### src/rtl/ex_hazard_ctrl.sv
// ex_hazard_ctrl: forwarding selects, stall/flush sequencing and stall
// counter for pre-execute; `EX_HAZARD_MULDIV_EN adds the mul/div wait path.
module ex_hazard_ctrl #(
  parameter int REG_BITS = 5,
  parameter int CNT_W = 32
) (
  input  logic                clk,
  input  logic                rst,
  input  logic                clkEn,
  input  logic                idValid,
  input  logic                idUsesRs1,
  input  logic                idUsesRs2,
  input  logic                idIsMulti,
  input  logic [REG_BITS-1:0] idRs1,
  input  logic [REG_BITS-1:0] idRs2,
  input  logic                exValid,
  input  logic                exWrites,
  input  logic                exIsLoad,
  input  logic [REG_BITS-1:0] exRd,
  input  logic                memValid,
  input  logic                memWrites,
  input  logic [REG_BITS-1:0] memRd,
  input  logic                wbValid,
  input  logic                wbWrites,
  input  logic [REG_BITS-1:0] wbRd,
  input  logic                redirect,
  input  logic                mdDone,
  output logic [1:0]          fwdSel1,
  output logic [1:0]          fwdSel2,
  output logic [2:0]          stall,
  output logic [2:0]          flush,
  output logic                mdStart,
  output logic                mdAbort,
  output logic [1:0]          state,
  output logic [CNT_W-1:0]    stallCount
);

  typedef enum logic [1:0] {
    RUN      = 2'd0,
    MD_WAIT  = 2'd1,
    REDIRECT = 2'd2
  } state_t;

  state_t st_q, st_d;
  logic [CNT_W-1:0] cnt_q;
  logic md_req, md_start, md_abort;
  logic ex1, mem1, wb1, ex2, mem2, wb2;
  logic load_use;

  assign ex1  = exValid & exWrites & (exRd == idRs1)
              & (idRs1 != '0) & idUsesRs1;
  assign mem1 = memValid & memWrites & (memRd == idRs1)
              & (idRs1 != '0) & idUsesRs1;
  assign wb1  = wbValid & wbWrites & (wbRd == idRs1)
              & (idRs1 != '0) & idUsesRs1;
  assign ex2  = exValid & exWrites & (exRd == idRs2)
              & (idRs2 != '0) & idUsesRs2;
  assign mem2 = memValid & memWrites & (memRd == idRs2)
              & (idRs2 != '0) & idUsesRs2;
  assign wb2  = wbValid & wbWrites & (wbRd == idRs2)
              & (idRs2 != '0) & idUsesRs2;

  function automatic logic [1:0] fsel(input logic e,
                                      input logic m,
                                      input logic w);
    if (e)      return 2'd1;
    else if (m) return 2'd2;
    else if (w) return 2'd3;
    else        return 2'd0;
  endfunction

  assign fwdSel1  = fsel(ex1, mem1, wb1);
  assign fwdSel2  = fsel(ex2, mem2, wb2);
  assign load_use = idValid & exIsLoad & (ex1 | ex2);

`ifdef EX_HAZARD_MULDIV_EN
  assign md_req  = idValid & idIsMulti;
  assign mdStart = md_start & clkEn;
  assign mdAbort = md_abort & clkEn;
`else
  logic unused_md;
  assign unused_md = idIsMulti ^ mdDone ^ md_start ^ md_abort;
  assign md_req  = 1'b0;
  assign mdStart = 1'b0;
  assign mdAbort = 1'b0;
`endif

  always_comb begin
    st_d     = st_q;
    stall    = 3'b000;
    flush    = 3'b000;
    md_start = 1'b0;
    md_abort = 1'b0;
    unique case (st_q)
      RUN: begin
        if (redirect) begin
          flush = 3'b110;
          st_d  = REDIRECT;
        end else if (load_use) begin
          stall = 3'b110;
          flush = 3'b001;
        end else if (md_req) begin
          md_start = 1'b1;
          stall    = 3'b110;
          flush    = 3'b001;
          st_d     = MD_WAIT;
        end
      end
`ifdef EX_HAZARD_MULDIV_EN
      MD_WAIT: begin
        if (redirect) begin
          md_abort = 1'b1;
          flush    = 3'b110;
          st_d     = REDIRECT;
        end else if (mdDone) begin
          st_d = RUN;
        end else begin
          stall = 3'b110;
          flush = 3'b001;
        end
      end
`endif
      REDIRECT: begin
        if (redirect) begin
          flush = 3'b110;
        end else begin
          flush = 3'b100;
          st_d  = RUN;
        end
      end
      default: st_d = RUN;
    endcase
  end

  always_ff @(posedge clk or negedge rst) begin
    if (!rst) begin
      st_q  <= RUN;
      cnt_q <= '0;
    end else if (clkEn) begin
      st_q <= st_d;
      if (stall[1] && !(&cnt_q))
        cnt_q <= cnt_q + 1'b1;
    end
  end

  assign state      = st_q;
  assign stallCount = cnt_q;

endmodule

### config.mk
export PLATFORM = asap7
export DESIGN_NAME = ex_hazard_ctrl
export DESIGN_NICKNAME = d
export VERILOG_FILES = /design/src/rtl/ex_hazard_ctrl.sv
export SDC_FILE = /design/constraint.sdc
export NUM_CORES = 1
export LEC_CHECK = 0
export BUFFER_PORTS_ARGS = -buffer_cell BUFx2_ASAP7_75t_R
export CAP_MARGIN = 20
export CORE_MARGIN = 2
export CORE_UTILIZATION = 47
export CORNER = BC
export DETAILED_ROUTE_END_ITERATION = 12
export GPL_ROUTABILITY_DRIVEN = 0
export PLACE_DENSITY_LB_ADDON = 0.12
export SYNTH_ARGS = -nofsm -noshare
export SYNTH_HDL_FRONTEND = slang
export SYNTH_SLANG_ARGS = --single-unit
### constraint.sdc
# times in ps, capacitances in fF
create_clock -name clk -period 280 [get_ports clk]
set_input_delay 28 -clock clk [delete_from_list [all_inputs] [get_ports clk]]
set_output_delay 28 -clock clk [all_outputs]
set_load 0.5 [all_outputs]
; After elaboration in Yosys (flattened, before gate mapping)
; Index checks and enable logic that the tools add are counted.
; Widths: inputs -> output; s select.
[word_totals]
reg_bits = 34
inputBits = 41
output_inout_bits = 46
[classes]
add_sub_neg = 1
n_eq_ne = 9
n_mux = 16
bitwise_logic = 24
n_reduce_logical = 8
[op_table]
columns = cell, count
row1 = $add 32x1->32 const B, 1
row2 = $reduce_and 32->1, 1
row3 = $eq 5x5->1, 6
row4 = $and 1x1->1, 23
row5 = $mux 2, 9
row6 = $mux 3, 4
row7 = $reduce_bool 5->1, 2
row8 = $pmux 3 s2, 1
row9 = $ne 2x2->1 const B, 2
row10 = $pmux 2 s2, 1
row11 = $reduce_and 3->1, 1
row12 = $eq 2x2->1 const B, 1
row13 = $logic_not 2->1, 1
row14 = $reduce_and 2->1, 1
row15 = $logic_and 1x1->1, 1
row16 = $logic_not 1->1, 1
row17 = $mux 1, 1
row18 = $or 1x1->1, 1

; Longest topological paths before layout
; Gate-level depths: netlist (run 1).
[logic_depth]
ltp_word = 11
depth_mapped = 7

; Least setup slack after synthesis (run 1)
; OpenSTA, ideal clock, no wires.
[synth_path]
kind = flip-flop to flip-flop
start = reg cnt_q[12], in the netlist stallCount[12]
end = reg cnt_q[16], in the netlist stallCount[16]
setup_time_ps = 14.7
arrival_ps = 222.4
t_required_ps = 265.3
path_slack_ps = 42.9
stages_incl_launch_ff = 8
period_less_slack_ps = 237.1
path_cell_list = DFFASRHQNx1 > OR5x1 > OR3x1 > OR3x1 > NOR2x1 > BUFx2 > OR4x1 > OA21x2
[synth_between]
elab_chain_len = 4
elab_cells_between_ends = 5
cone_classes = add/sub (1) / reduce/logical (4)
[synth_lines]
columns = element, line_no
row1 = from (decl), 45  ; logic [CNT_W-1:0] cnt_q;
row2 = from (signal assigned), 142  ; cnt_q <= cnt_q + 1'b1;
row3 = "parallel branches: the longest is 4 deep, another holds $add 32x1->32", -
; Parallel ways; which one is timed is not known.
; A chain may end at the register's enable or synchronous reset.

; Worst setup path after layout (run 1)
[layout_path]
start = reg cnt_q[0], in the netlist stallCount[0]
end = reg cnt_q[3], in the netlist stallCount[3]
; Same word-level chain as after synthesis.

==> key figures, run 1 <==
Outcome
  – Status: finished clean

Floorplanning
  – Die Span Y: 12.6 µm
  – Row cnt: 31
  – Die area: between 150 and 200 µm²
  – I/O Pins: 87
  – Initial Utilization: 0.487
  – Chip Width: 12.6 µm
  – CORE AREA: 71.4 µm²

Global route
  – Wire length of the first global-routing pass: 1280 µm
  – Pin count of the biggest net entering global routing: 34
  – Gr usage total: 0.0607
  – Vias in the first global route: approximately 2500
  – Grt total ovfl: 0

Worst setup path
  – CP arrival: 289 ps
  – Startpoint class of the critical path: flip-flop
  – CP Data Required Time: 306 ps
  – Worst Path Class, Setup: reg2reg
  – Worst-path fanout max: 21
  – Crit end category: flip-flop

Layout
  – Filler cells: 424
  – Layout cell share with drive strength beyond 1: 0.404
  – Final nets: about 400
  – Synth-to-Final Area Change: 26.6%
  – Most common cell after layout, fill and taps aside: BUFx2
  – FF+latch area: 12.5 µm²
  – N_diodes: 0
  – Footprint of the multi-input gates: 19.5 µm²
  – Most used cells in the layout excluding fill and tap cells: 87 x BUFx2, 39 x INVx1, 33 x DFFASRHQNx1, 33 x TIEHIx1, 24 x OR3x1

Synthesis
  – Syn_area_per_cell: about 0.14 µm²
  – Synth Warn #: 1
  – Dominant cells by area after synthesis: DFFASRHQNx1 36%, XNOR2x2 11%, XNOR2x1 8.0%
  – Top-area cell type share of the netlist area: 0.359
  – Synth unique cells: 26
  – Netlist Area Pre-Place: 34.8 µm²
  – Cells after Synth: ~250
  – Area leader, netlist: DFFASRHQNx1
  – Sequential fraction of the synthesis area: 0.359
  – Seq cells post-synth: 33

Drt
  – Wire length per cell: 1.84 µm
  – Via density: just over 6
  – Post-Route WL: 783 µm
  – WL M2: 282 µm
  – DR WL M4: 101 µm
  – Antenna viol nets, final: 0
  – Iteration-0 DRC count of the detailed router: 45
  – Top Metal Used: M5
  – TritonRoute pass-1 iters: 4
  – M3 wire length: 346 µm
  – Post-route DRC: 0
  – Via count: ~2600

Timing
  – Fin. Hold Viols: 0
  – Least-Margin Pin Slew: 115 ps
  – Final setup viols: 0
  – Fin Clk Skew: ~3.9 ps
  – Setup tns final: 0 ps
  – Rel. slew slack: 0.640
  – Minimum clock period: 264 ps
  – Fin. max-slew vios: 0
  – Period utilization: 0.942
  – Hold Slack: 1.84 ps
  – RSZ-0062 raised after global routing: false
  – Fmax: 3790 MHz

Clock network
  – CTS tree: built
  – Reg clk slew, reported paths: 24 ps
  – Root Driver: BUFx2
  – Clock Latency Late Sink: roughly 38 ps
  – Cts bufs inserted: 5
  – Clk buf depth: 2
  – Clock sinks: 33
  – Post-CTS Setup Bufs: 0
  – H-tree Lvls: 2

Place
  – Port buffer count: 80
  – Detailed Place HPWL: 655 µm

Job
  – Max-cap violation count: 0

Hold path
  – Class of the tightest hold or removal check: in2async

Pwr
  – P_leak: 0.0261 µW
  – Pwr/cell area: approximately 6500 nW/µm²
  – Power consumption: 288 µW
  – Maximum vdd drop: 2.28 mV
worst max-delay path, stage by stage, from the launching register on:
cell and delay, ps:
DFFASRHQNx1 58, OR5x1 47, OR3x1 29, OR3x1 28
NOR2x1 9, BUFx3 26, OR5x1 26, XNOR2x2 21
power breakdown:
part / internal, µW / switching, µW
Combinational: 37.4 / 26.7
Clock: 46.5 / 62.2
Sequential: 114 / 1.31
kinds of logic (layout without fill, tap and decap cells):
family                    count (synthesis)  count (layout)  synth area share
and+or+nand+nor                          94              94             0.260
AOI/OAI and AO/OA                        14              14            0.0444
other                                     2              37           0.00251
buffers and inverters                    51             132            0.0783
xor gates and xnor gates                 54              54             0.256
DFF                                      33              33             0.359
registers in the layout (all words and copies together), names as in the netlist:
| register | cells |
|---|---|
| stallCount | 32 |
| state | 1 |
per-layer routing:
metal,GRT usage,vias to the layer above
M6,0,0
M1,-,996
M5,0.0284,0
M7,0,-
M2,0.126,1367
M3,0.109,171
M4,0.0368,45
synthesized netlist by cell type, drive strengths merged:
library cell,n
OR5,8
AND3,6
DFFASRHQN,33
AND5,4
NOR2,5
TIEHI,1
OR4,24
AO21,2
XNOR2,39
TIELO,1
NAND2,9
INV,39
OAI21,3
AND4,6
OR3,24
OA21,5
AOI21,3
OR2,4
AOI22,1
BUF,12
AND2,4
XOR2,15
worst paths after layout:
path                                start              to  slack, ps  cells after the start
max reg2reg                 stallCount[0]   stallCount[3]         16                      7
max in group asynchronous             rst   stallCount[0]        250                      1
min                                   rst  stallCount[20]          2                      1
max                         stallCount[0]   stallCount[3]         16                      7
min reg2reg                stallCount[31]  stallCount[31]         43                      1
min in group clk                 redirect        state[1]          2                      2
final cells by class:
| class | instances | area share |
|---|---|---|
| clock inverters | 1 | 0.00165 |
| inverters | 39 | 0.0387 |
| tie cells | 37 | 0.0367 |
| clock buffers | 7 | 0.0139 |
| multi-input cells | 162 | 0.442 |
| repair buffers | 85 | 0.142 |
| well taps | 62 | 0.0410 |
| flip-flops and latches | 33 | 0.284 |
stage by stage:
| stage | instances | utilization | instance area, µm² | setup slack (ps) |
|---|---|---|---|---|
| global placement | 417 | 0.606 | 43.3 | 25.9 |
| global route | 426 | 0.617 | 44.1 | 13.4 |
| CTS | 425 | 0.616 | 44.0 | 21.6 |
| finish | 426 | 0.617 | 44.1 | 16.4 |
| detailed placement | 417 | 0.606 | 43.3 | 22.3 |
| floorplan | 283 | - | 36.3 | 42.9 |
repair_timing:
action,4_1_cts,5_1_grt
hold buffers,0,1
hold endpoints to repair,0,1
resized for setup,0,0
endpoints found under the setup margin,0,0
Note: power is estimated with default switching activity, not from simulation.
==> inputs of run 2 (changes only) <==
--- a/config.mk
+++ b/config.mk
@@ -8,7 +8,7 @@
 export BUFFER_PORTS_ARGS = -buffer_cell BUFx2_ASAP7_75t_R
 export CAP_MARGIN = 20
 export CORE_MARGIN = 2
-export CORE_UTILIZATION = 47
+export CORE_UTILIZATION = 50
 export CORNER = BC
 export DETAILED_ROUTE_END_ITERATION = 12
 export GPL_ROUTABILITY_DRIVEN = 0
==> key figures, run 2 (same netlist as run 1, synthesis figures left out) <==
Drt
  – Via count: 2579
  – Antenna viol nets, final: 0
  – Wire length per cell: ~1.8 µm
  – Post-route DRC: 0
  – Via density: 6.07
  – TritonRoute pass-1 iters: 2
  – Post-Route WL: approximately 780 µm
  – Iteration-0 DRC count of the detailed router: 100

Global route
  – Gr usage total: 0.0628
  – Grt total ovfl: 0
  – Vias in the first global route: 2464
  – Pin count of the biggest net entering global routing: 34
  – Wire length of the first global-routing pass: 1230 µm

Pwr
  – Sw Ratio: 0.311
  – Pint: 198 µW
  – Proportion of power drawn by combinational gates: 0.224
  – Switching pwr: 89.5 µW
  – Pwr/cell area: about 6500 nW/µm²
  – Maximum vdd drop: 2.23 mV
  – Sequential power share: 0.402
  – P_leak: 0.0262 µW
  – Clock power frac: 0.374

Worst setup path
  – R2r endpoint: stallCount[17]
  – Worst Reg-to-Reg Cells: 7
  – Worst-path fanout max: 11
  – Flop2flop setup slack: 24 ps
  – Crit end category: flip-flop
  – Crit. Startpoint: stallCount[12]
  – Startpoint class of the critical path: flip-flop
  – Worst Path Class, Setup: reg2reg
  – Worst reg2reg startpoint: stallCount[12]
  – CP Data Required Time: 303 ps
  – CP arrival: 279 ps
  – Worst Setup EP: stallCount[17]

Clock network
  – Reg clk slew, reported paths: 25 ps
  – Clock sinks: 33
  – Clock Latency Late Sink: 38 ps
  – Cts bufs inserted: 5
  – Clk buf depth: 2
  – H-tree Lvls: 2
  – Post-CTS Setup Bufs: 0
  – Root Driver: BUFx2
  – CTS tree: built

Timing
  – Setup tns final: 0 ps
  – Fin. Hold Viols: 0
  – Rel. slew slack: 0.671
  – Final setup viols: 0
  – Fin. max-slew vios: 0
  – Fin Clk Skew: 4.26 ps
  – Minimum clock period: 256 ps
  – Period utilization: 0.913
  – Fmax: between 3000 and 4000 MHz
  – Setup ws final: 24.2 ps
  – Least-Margin Pin Slew: ~110 ps
  – RSZ-0062 raised after global routing: false

Floorplanning
  – I/O Pins: 87
  – CORE AREA: 66.9 µm²
  – Die area: 152 µm²
  – Row cnt: 30
  – Die Span Y: about 12 µm
  – Chip Width: about 12 µm
  – Initial Utilization: 0.520

Hold path
  – Class of the tightest hold or removal check: in2async

Layout
  – Most common cell after layout, fill and taps aside: BUFx2
  – Synth-to-Final Area Change: 26.6%
  – Most used cells in the layout excluding fill and tap cells: 88 x BUFx2, 39 x INVx1, 33 x DFFASRHQNx1, 33 x TIEHIx1, 24 x OR3x1
  – Final nets: 405
  – Layout cell share with drive strength beyond 1: 0.405
  – Util after Layout: 0.659
  – Filler cells: 400
  – Fin cells: 425
  – Post-Layout Inst Area: 44.1 µm²
  – N_diodes: 0
  – Number of flip-flops in the largest register: 32

Place
  – Placed cell count: 415
  – Dpl cell area: 43.2 µm²
  – Dpl ws: 28.4 ps
  – Detailed Place HPWL: 662 µm
  – Port buffer count: 80

Outcome
  – Status: finished clean

Job
  – Max-cap violation count: 0
-- run 2: changes by cell type in the layout (fill, tap and decap cells not counted), sizes merged --
cell  delta
BUF      +1
-- run 2: final cells by class --
cell class	count	area, µm²	area share
tap	60	1.75	0.0397
inverter	39	1.71	0.0387
tie	37	1.62	0.0367
multi-input combinational	162	19.5	0.442
sequential	33	12.5	0.284
clock inverter	1	0.0729	0.00165
timing repair buffer	86	6.33	0.144
clock buffer	7	0.612	0.0139
-- run 2: per-layer routing --
layer | wire (µm) | GRT usage
M2 | 256 | 0.119
M5 | 54 | 0.0297
M6 | 0 | 0
M7 | 0 | 0
M3 | 352 | 0.114
M4 | 120 | 0.0489
-- run 2: power groups by stage --
| stage | combinational (µW) | clock, µW | sequential, µW |
|---|---|---|---|
| 2_1_floorplan | 38.9 | 0 | 119 |
| 3_3_place_gp | 63.1 | 0 | 120 |
| 3_5_place_dp | 63.6 | 0 | 120 |
| 4_1_cts | 63.7 | 109 | 116 |
| 5_1_grt | 67.3 | 115 | 116 |
| 6_report | 64.4 | 108 | 116 |
-- run 2: through the flow --
step | total power [µW] | hold WS [ps]
floorplan | 158 | 11.1
global placement | 183 | 42.2
detailed placement | 183 | 42.1
CTS | 289 | 1.08
global route | 298 | 4.71
finish | 288 | 5.01
-- run 2: repair_timing --
item | 4_1_cts | 5_1_grt
hold endpoints to repair | 0 | 1
hold buffers | 0 | 2
resized for setup | 0 | 0
-- run 2: critical path, stage by stage (launching register included) --
cell	delay [ps]
DFFASRHQNx1	62
OR5x1	44
OR3x1	30
OR3x1	31
NOR2x1	13
BUFx3	21
OR4x1	20
XNOR2x1	17
-- run 2: worst min-delay path by stage --
stage	to	slack, ps	depth (start not counted)
final	stallCount[14]	5	1
after CTS	state[1]	1	2
after detailed placement	stallCount[31]	42	1
after floorplan	stallCount[0]	11	0
after global routing	stallCount[13]	5	1
after global placement	stallCount[31]	42	1
==> inputs of run 3 (changes only) <==
--- a/config.mk
+++ b/config.mk
@@ -8,7 +8,7 @@
 export BUFFER_PORTS_ARGS = -buffer_cell BUFx2_ASAP7_75t_R
 export CAP_MARGIN = 20
 export CORE_MARGIN = 2
-export CORE_UTILIZATION = 50
+export CORE_UTILIZATION = 53
 export CORNER = BC
 export DETAILED_ROUTE_END_ITERATION = 12
 export GPL_ROUTABILITY_DRIVEN = 0
==> key figures, run 3 (same netlist as run 1, synthesis figures left out) <==
Layout
  – Post-Layout Inst Area: 43.9 µm²
  – Layout cell share with drive strength beyond 1: 0.402
  – N_diodes: 0
  – Synth-to-Final Area Change: 26.1%
  – Most used cells in the layout excluding fill and tap cells: 86 x BUFx2, 39 x INVx1, 33 x DFFASRHQNx1, 33 x TIEHIx1, 24 x OR3x1
  – Final nets: 403
  – Most common cell after layout, fill and taps aside: BUFx2
  – FF+latch area: 12.5 µm²
  – Footprint of the multi-input gates: 19.5 µm²
  – Filler cells: 347
  – Number of flip-flops in the largest register: 32

Place
  – Dpl cell area: ~43 µm²
  – Port buffer count: 80
  – Detailed Place HPWL: 660 µm

Worst setup path
  – CP arrival: 280 ps
  – Worst Reg-to-Reg Cells: 7
  – Crit end category: flip-flop
  – Worst Path Class, Setup: reg2reg
  – Worst-path fanout max: 12
  – Startpoint class of the critical path: flip-flop
  – CP Data Required Time: 304 ps

Global route
  – Gr usage total: 0.0651
  – Vias in the first global route: 2525
  – Wire length of the first global-routing pass: 1250 µm
  – Pin count of the biggest net entering global routing: 34
  – Grt total ovfl: 0

Floorplanning
  – Chip Width: 12.1 µm
  – Die area: 146 µm²
  – I/O Pins: 87
  – Initial Utilization: 0.552
  – Die Span Y: 12.1 µm
  – Row cnt: 29
  – CORE AREA: 63.0 µm²

Clock network
  – Root Driver: BUFx2
  – Reg clk slew, reported paths: 24 ps
  – H-tree Lvls: 2
  – Clock Latency Late Sink: 39 ps
  – Hold-fix buffers, CTS: 0
  – Clk buf depth: 2
  – Post-CTS Setup Bufs: 0
  – Clock sinks: 33
  – Post_cts resized: 0
  – CTS tree: built
  – Cts bufs inserted: 5

Pwr
  – Pwr/cell area: 6550 nW/µm²
  – Maximum vdd drop: between 3 and 4 mV
  – P_leak: 0.0261 µW

Timing
  – Rel. slew slack: 0.659
  – RSZ-0062 raised after global routing: false
  – Fmax: 3920 MHz
  – Minimum clock period: 255 ps
  – Setup tns final: 0 ps
  – Fin Clk Skew: 4.65 ps
  – Period utilization: 0.911
  – Least-Margin Pin Slew: 109 ps
  – Fin. max-slew vios: 0
  – Final setup viols: 0
  – Fin. Hold Viols: 0

Drt
  – TritonRoute pass-1 iters: 3
  – Top Metal Used: M5
  – DR WL M4: 134 µm
  – Via density: ~6.2
  – Antenna viol nets, final: 0
  – M3 wire length: 382 µm
  – Post-route DRC: 0
  – WL M2: ~230 µm
  – Post-Route WL: roughly 790 µm
  – Iteration-0 DRC count of the detailed router: 79
  – Wire length per cell: 1.87 µm
  – Via count: 2629

Hold path
  – Class of the tightest hold or removal check: in2reg
  – Worst hold path stage count: 2

Job
  – Max-cap violation count: 0

Outcome
  – Status: finished clean
-- run 3: worst max-delay path, cell delays in order (launching register included) --
cell         delay (ps)
DFFASRHQNx1          58
OR5x1                47
OR3x1                28
OR3x1                29
NOR2x1               13
BUFx3                22
OR5x1                21
XNOR2x2              21
-- run 3: per-stage QoR --
| step | utilization | cells | power [µW] | hold WS, ps | setup WS, ps |
|---|---|---|---|---|---|
| after floorplan | - | 283 | 158 | 11.1 | 42.9 |
| after global placement | 0.685 | 413 | 183 | 42.5 | 30.4 |
| after detailed placement | 0.685 | 413 | 184 | 42.4 | 30.3 |
| after CTS | 0.696 | 421 | 288 | 2.55 | 25.8 |
| after global routing | 0.696 | 421 | 297 | 0.954 | 19.8 |
| final | 0.696 | 421 | 287 | 3.28 | 25.0 |
-- run 3: per-layer routing --
layer | global-route usage | vias to the layer above
M1 | - | 1002
M2 | 0.115 | 1361
M3 | 0.134 | 216
M4 | 0.0488 | 50
M5 | 0.0209 | 0
M6 | 0 | 0
M7 | 0 | -
-- run 3: power by group --
part,total [µW],internal (µW),switching (µW)
registers,116,114,1.47
logic,63.8,37.1,26.7
clock network,108,46.4,61.5
-- run 3: final cells by class --
class | count | area share
Multi-Input combinational cell | 162 | 0.444
Sequential cell | 33 | 0.285
Timing Repair Buffer | 84 | 0.141
Inverter | 39 | 0.0389
Tap cell | 58 | 0.0386
Tie cell | 37 | 0.0369
Clock buffer | 7 | 0.0140
Clock inverter | 1 | 0.00166
-- run 3: final timing paths --
path                                  end  slack, ps      startpoint
setup reg to reg            stallCount[3]         25   stallCount[1]
max in group asynchronous        state[1]        251             rst
hold reg to reg            stallCount[31]         43  stallCount[31]
min in group asynchronous  stallCount[10]          4             rst
setup / recovery            stallCount[3]         25   stallCount[1]
hold / removal                   state[1]          3           clkEn
